## src/rtl/ffa2_postproc.sv

```systemverilog
// Output combiner for the 2-parallel fast FIR: rebuilds the even/odd
// output pair from the three sub-filter results, then rounds, saturates and packs them.
module ffa2_postproc #(
  parameter int DWIDTH  = 16,
  parameter int DDWIDTH = 2*DWIDTH,
  parameter int AWIDTH  = 40,
  parameter int FRAC    = 15
) (
  input  logic               clk,
  input  logic               rst,
  input  logic               in_valid,
  input  logic [0:AWIDTH-1]  y0_in,
  input  logic [0:AWIDTH-1]  y01_in,
  input  logic [0:AWIDTH-1]  y1_in,
  input  logic               clr_ovf,
  output logic [0:DDWIDTH-1] data_out,
  output logic               out_valid,
  output logic               ovf_sticky
);

  localparam int W = AWIDTH + 2;

  localparam logic signed [W-1:0] RND =
    {{(W-1){1'b0}}, 1'b1} << (FRAC-1);

  localparam logic [DWIDTH-1:0] SMAX =
    {1'b0, {(DWIDTH-1){1'b1}}};
  localparam logic [DWIDTH-1:0] SMIN =
    {1'b1, {(DWIDTH-1){1'b0}}};

  logic [0:AWIDTH-1]  y1_d;
  logic signed [W-1:0] e0, e1, e01, e1d;
  logic signed [W-1:0] se_n, so_n;
  logic signed [W-1:0] se, so;
  logic                v1;
  logic signed [W-1:0] re, ro;
  logic                sat_e, sat_o;
  logic [DWIDTH-1:0]   qe, qo;

  // Stage 1 operands: sign-extend, then even/odd combinations
  always_comb begin
    e0   = W'($signed(y0_in));
    e1   = W'($signed(y1_in));
    e01  = W'($signed(y01_in));
    e1d  = W'($signed(y1_d));
    se_n = e0 + e1d;
    so_n = e01 - e0 - e1;
  end

  // Stage 1 registers and the sample-based y1 delay
  always_ff @(posedge clk) begin
    if (rst) begin
      y1_d <= '0;
      se   <= '0;
      so   <= '0;
      v1   <= 1'b0;
    end else begin
      v1 <= in_valid;
      if (in_valid) begin
        y1_d <= y1_in;
        se   <= se_n;
        so   <= so_n;
      end
    end
  end

  // Stage 2 combinational: round half up, then clamp to DWIDTH
  always_comb begin
    re    = (se + RND) >>> FRAC;
    ro    = (so + RND) >>> FRAC;
    sat_e = !((&re[W-1:DWIDTH-1]) || !(|re[W-1:DWIDTH-1]));
    sat_o = !((&ro[W-1:DWIDTH-1]) || !(|ro[W-1:DWIDTH-1]));
    qe    = re[DWIDTH-1:0];
    qo    = ro[DWIDTH-1:0];
    if (sat_e) qe = re[W-1] ? SMIN : SMAX;
    if (sat_o) qo = ro[W-1] ? SMIN : SMAX;
  end

  // Stage 2 registers: packed output, valid strobe, sticky overflow
  always_ff @(posedge clk) begin
    if (rst) begin
      data_out   <= '0;
      out_valid  <= 1'b0;
      ovf_sticky <= 1'b0;
    end else begin
      out_valid <= v1;
      if (v1) data_out <= {qe, qo};
      if (v1 && (sat_e || sat_o)) ovf_sticky <= 1'b1;
      else if (clr_ovf)           ovf_sticky <= 1'b0;
    end
  end

endmodule

```

## config.mk

```make
export PLATFORM = ihp-sg13g2
export DESIGN_NAME = ffa2_postproc
export DESIGN_NICKNAME = d
export VERILOG_FILES = /design/src/rtl/ffa2_postproc.sv
export SDC_FILE = /design/constraint.sdc
export NUM_CORES = 1
export LEC_CHECK = 0
export BUFFER_PORTS_ARGS = -buffer_cell sg13g2_buf_2
export CAP_MARGIN = 20
export CELL_PAD_IN_SITES_DETAIL_PLACEMENT = 1
export CELL_PAD_IN_SITES_GLOBAL_PLACEMENT = 1
export CORE_UTILIZATION = 46
export CTS_CLUSTER_SIZE = 6
export DETAILED_ROUTE_END_ITERATION = 8
export PLACE_DENSITY = 0.92
export SYNTH_ARGS = -nofsm -noshare
export SYNTH_HDL_FRONTEND = slang
export SYNTH_SLANG_ARGS = --single-unit
export TNS_END_PERCENT = 30
```

## constraint.sdc

```tcl
create_clock -name clk -period 2.6 [get_ports clk]
set_input_delay 0.39 -clock clk [delete_from_list [all_inputs] [get_ports clk]]
set_output_delay 0.39 -clock clk [all_outputs]
set_load 0.05 [all_outputs]
```

Word level (Yosys, flattened, before mapping)
Cells that the tools add are included.
{ "word_totals": {"in_bits": 124, "regBits": 159} }
{ "op_classes": {"addsub": 5, "mux": 6, "reduce_logical": 13} }
{ "op_table": {"columns": ["op", "count"], "rows": [
  ["adder 42 x 16 -> 42 bit, second input constant", 2],
  ["2-to-1 mux 16 bit", 4],
  ["subtractor 41 x 40 -> 42 bit", 1],
  ["adder 40 x 40 -> 41 bit", 1],
  ["subtractor 40 x 40 -> 41 bit", 1],
  ["AND reduction 12 bit", 2],
  ["OR reduction 12 bit", 2],
  ["logical NOT 1 bit", 4],
  ["logical OR 1 bit", 3],
  ["2-to-1 mux 1 bit", 2],
  ["nonzero test 2 bit", 1],
  ["logical AND 1 bit", 1]
]} }

Depth between registers and ports, before layout
{ "depth": {"ltp_word": 8, "ltp_mapped": 20, "depth_no_buf": 14} }

Worst setup path before layout
No wires, ideal clock.
{ "synth_timing": {"path_kind": "input -> register", "from": "input port y0_in[32] in the netlist's numbering", "to": "register so[38]", "setup_ps": 119, "cell_stages": 16, "slack_ps": 375, "t_required_ps": 2481, "arrival_ps": 2106, "cell_sequence": "buf_2 -> xnor2_1 -> xnor2_1 -> nor2_1 -> or4_1 -> a221oi_1 -> nor2_1 -> a221oi_1 -> a21o_2 -> and3_1 -> buf_2 -> a221oi_1 -> nor2_1 -> a21oi_2 -> xnor2_1 -> a21o_1"} }
{ "synth_via": {"elab_chain_len": 2} }
{ "synth_rtl": {"columns": ["item", "line_no", "source"], "rows": [
  ["start: declaration", "12", "input logic [0:AWIDTH-1] y0_in,"],
  ["subtractor 40 x 40 -> 41 bit", "47", "so_n = e01 - e0 - e1;"],
  ["subtractor 41 x 40 -> 42 bit", "47", null],
  ["end signal: assignment", "62", "so <= so_n;"],
  ["end: declaration", "34", "logic signed [W-1:0] se, so;"]
]} }
Every way passes these cells.
A chain may end at the register's enable or synchronous reset.

Final worst setup path
{ "layout_timing": {"from": "register so[15]", "to": "register data_out[28] in the netlist's numbering"} }
{ "layout_via": {"elab_chain_len": 5, "elab_cells_between_ends": 7, "cone_classes": "add/sub: 1; mux: 2; reduce/logical: 4"} }
{ "layout_rtl": {"columns": ["item", "line_no", "source"], "rows": [
  ["adder 42 x 16 -> 42 bit (*)", "70", "ro = (so + RND) >>> FRAC;"],
  ["OR reduction 12 bit", "72", "sat_o = !((&ro[W-1:DWIDTH-1]) || !(|ro[W-1:DWIDTH-1]));"],
  ["logical NOT 1 bit", "72", null],
  ["logical OR 1 bit", "72", null],
  ["2-to-1 mux 16 bit (*)", "76", "if (sat_o) qo = ro[W-1] ? SMIN : SMAX;"],
  ["end signal: assignment", "87", "if (v1) data_out <= {qe, qo};"],
  ["end: declaration", "16", "output logic [0:DDWIDTH-1] data_out,"]
]} }
Every way passes the cells marked *; elsewhere a longest branch is shown, timed or not.

==> flow_summary.yaml <==
die:
  initial_core_util_pct: 46.65
  die_area_sq_um: 64000
  chipHeight_um: 253.0
  nWellTaps: 0
  fp.coreArea_sq_um: 46850
  ioPinCount: 158
  fp.dieW_um: 253.0
  rows: 57
power_and_ir_drop:
  clkPwrFrac_pct: 36.0
  ir_worst_vdd_mv: 3.995
  p_comb_share_pct: 22.3
  p_per_area_nw_per_um2: 295.8
  power_switching_mw: 1.917
  p_leak_nw: 1276
  power_mw: 7.295
  swShare_pct: 26.27
  internal-power_mw: 5.377
  pwr-share-seq_pct: 41.7
synthesis:
  ys_seq_area_share_pct: 29.14
  postSynthCellCount: 1747
  yosysWarnings: 1
  synthFlopType: "dfrbpq_1"
  ys_top_cells_by_area: "dfrbpq_1, xnor2_1, a21oi_1"
  synth_top_area_share_pct: 29.14
  avgSynthCellArea_sq_um: 12.51
  synth.most_common_cell: "nor2_1"
  ys_ff_latch: 130
  synth_common_cells: "nor2_1, nand2_1, a21oi_1"
  synth_cell_types: 40
  syn-cell-area_sq_um: 21860
  yosysTopAreaCell: "dfrbpq_1"
sta:
  period_minus_slack_ns: 2.372
  max-slew-margin-rel_pct: 84.67
  fin_crit_sh_pct: 91.22
  rsz0062_at_grt: "no"
  max_freq_ghz: 0.4216
  setup_viol: 0
  setup_tns_ns: 0
  drv_fanout: 1
  post-route-worst-setup-slack_ns: 0.2283
  tightest_slew_ns: 0.3843
  finalMaxSlewViolations: 0
  whs_ns: 0.1994
  skew_ns: 0.03660
  hold_viol_final: 0
grt:
  grt_overflow: 0
  grt_pass1_wl_mm: 85.12
  grt_usage_pct: 11.10
  antenna_found_initial: 0
  grt_max_degree: 17
  grt_pass1_vias: 12628
detailed_routing:
  num_vias: 12303
  drcViolationCount: 0
  wirelength_mm: 54.88
  viasPerCell: 6.173
  wl_metal3_mm: 22.67
  first_pass_iters: 4
  wl_metal4_mm: 2.421
  ant_nets: 0
  routedWlPerCell_um: 27.53
  wl_metal2_mm: 29.79
  drt_iter0_drc: 702
min_path:
  holdPathStages: 2
  worst_hold_startpoint: "rst"
  holdPathEnd: "data_out[16]"
  hold_path.class: "input pin to flip-flop"
critical_path:
  r2r_end: "data_out[28]"
  path_max_fanout: 8
  worstSetupStartpointType: "flip-flop"
  rrSetupSlack_ns: 0.23
  end_kind: "flip-flop"
  r2r.worst_path.cells: 14
  r2r_start: "so[15]"
  cp.required_ns: 2.84
  arrival_ns: 2.61
  critPathKind: "flip-flop to flip-flop"
placed_design:
  dpl.cell_count: 1935
  dp_hpwl_mm: 42.48
  pre_cts_ws_ns: -0.06800
  gp_congestion: 0.5521
  port_buffers: 157
finish:
  fin_cells: 1993
  multiInputGateArea_sq_um: 13220
  n_antenna_cell: 0
  area_delta_synth_final_pct: 12.86
  seq_area_sq_um: 6369
  drive_gt1_share_pct: 12.29
  fillCellCount: 3552
  nets: 2117
status:
  violations: "fanout limit"
  outcome: "complete, but fails checks"
clock_network:
  cts-root-buf: "buf_8"
  cts_hold_buf: 0
  cts_max_level: 5
  cts_sinks: 130
  clk_latency_ns: 0.39
  numCtsBuffers: 49
  clockBufferDepth: 3
  cts.clk_slew.worst_paths_ns: 0.02
  cts_tree: "built"
job:
  drv_cap: 0
power by group through the flow:
stage | combinational (mW) | sequential [mW] | clock, mW
2_1_floorplan | 1.17 | 3.07 | 0
3_3_place_gp | 1.50 | 3.05 | 0
3_5_place_dp | 1.57 | 3.06 | 0
4_1_cts | 1.61 | 3.04 | 2.64
5_1_grt | 1.79 | 3.06 | 2.76
6_report | 1.63 | 3.04 | 2.63
what timing repair did:
item,in CTS,in global routing
setup endpoints to repair,0,14
gates resized for setup,0,1
setup buffers,0,7
cell type report:
class / count / area share (%)
Multi-Input combinational cell: 1349 / 53.59
Sequential cell: 130 / 25.82
Timing Repair Buffer: 270 / 9.224
Clock buffer: 49 / 6.098
Tie cell: 130 / 3.825
Inverter: 63 / 1.398
Clock inverter: 2 / 0.04413
routing by layer:
layer | part of all wire (%) | GRT usage, %
Metal5 | 0 | 0
Metal4 | 4.4 | 0.7968
Metal3 | 41 | 16.23
Metal2 | 54 | 28.84
placed cells by master (no fill, tap or decap), types with 4 or more instances in the layout:
cell	synthesis	layout
nand4_1	11	11
nor3_1	33	33
buf_8	8	34
nand3b_1	4	4
tiehi	1	130
or4_1	4	4
buf_16	2	16
a221oi_1	24	24
and3_1	9	8
nor4_1	11	11
dfrbpq_1	130	130
a22oi_1	30	30
a21oi_1	178	178
and4_1	5	5
buf_2	46	161
inv_1	62	64
o21ai_1	167	167
xnor2_1	143	143
or2_1	28	28
nor2_1	206	206
buf_1	128	107
nor2b_1	69	69
and2_1	36	36
xor2_1	60	60
a21o_1	19	19
nand3_1	31	31
nand2b_1	58	58
a21oi_2	14	14
nand2_1	187	187
nor2_2	6	6
metrics by stage:
| step | instance area (sq um) | utilization (%) |
|---|---|---|
| floorplan | 22790 | - |
| global placement | 23100 | 49.31 |
| detailed placement | 23100 | 49.31 |
| CTS | 24620 | 52.54 |
| global route | 24670 | 52.65 |
| finish | 24670 | 52.65 |
sequential cells by signal, indices dropped and copies added (netlist names):
| name | flops |
|---|---|
| y1_d | 40 |
| data_out | 32 |
| so | 28 |
| se | 27 |
| out_valid | 1 |
| ovf_sticky | 1 |
| v1 | 1 |
worst max-delay path by stage:
stage / start / slack (ns) / to / depth (start not counted)
after floorplan: y0_in[32] / 0.37 / so[38] / 16
after global placement: y0_in[32] / 0.06 / so[38] / 16
after detailed placement: y0_in[39] / -0.07 / so[39] / 17
after CTS: so[15] / 0.08 / data_out[28] / 14
after global routing: so[15] / 0.009 / data_out[24] / 14
final: so[15] / 0.23 / data_out[28] / 14
logic make-up after synthesis:
kind of cell	count (synthesis)	synth area share, %
compound gates	433	19.50
xor+xnor	203	13.48
buf+inv	267	10.34
flops	130	29.14
mux	3	0.2491
other cells	1	0.03321
simple gates	710	27.25
critical path, cell delays in order (launching register included):
cell      delay, ns
dfrbpq_1       0.23
and4_1         0.22
nand4_1        0.17
nor2_2         0.13
nand3_1        0.15
nor2_2         0.10
nand3_1        0.15
nor2_2         0.13
and3_2         0.19
o21ai_1        0.07
o21ai_1        0.05
o21ai_1        0.11
nand2b_1       0.25
buf_4          0.16
o21ai_1        0.12
Power figures use the tool's default switching activity.
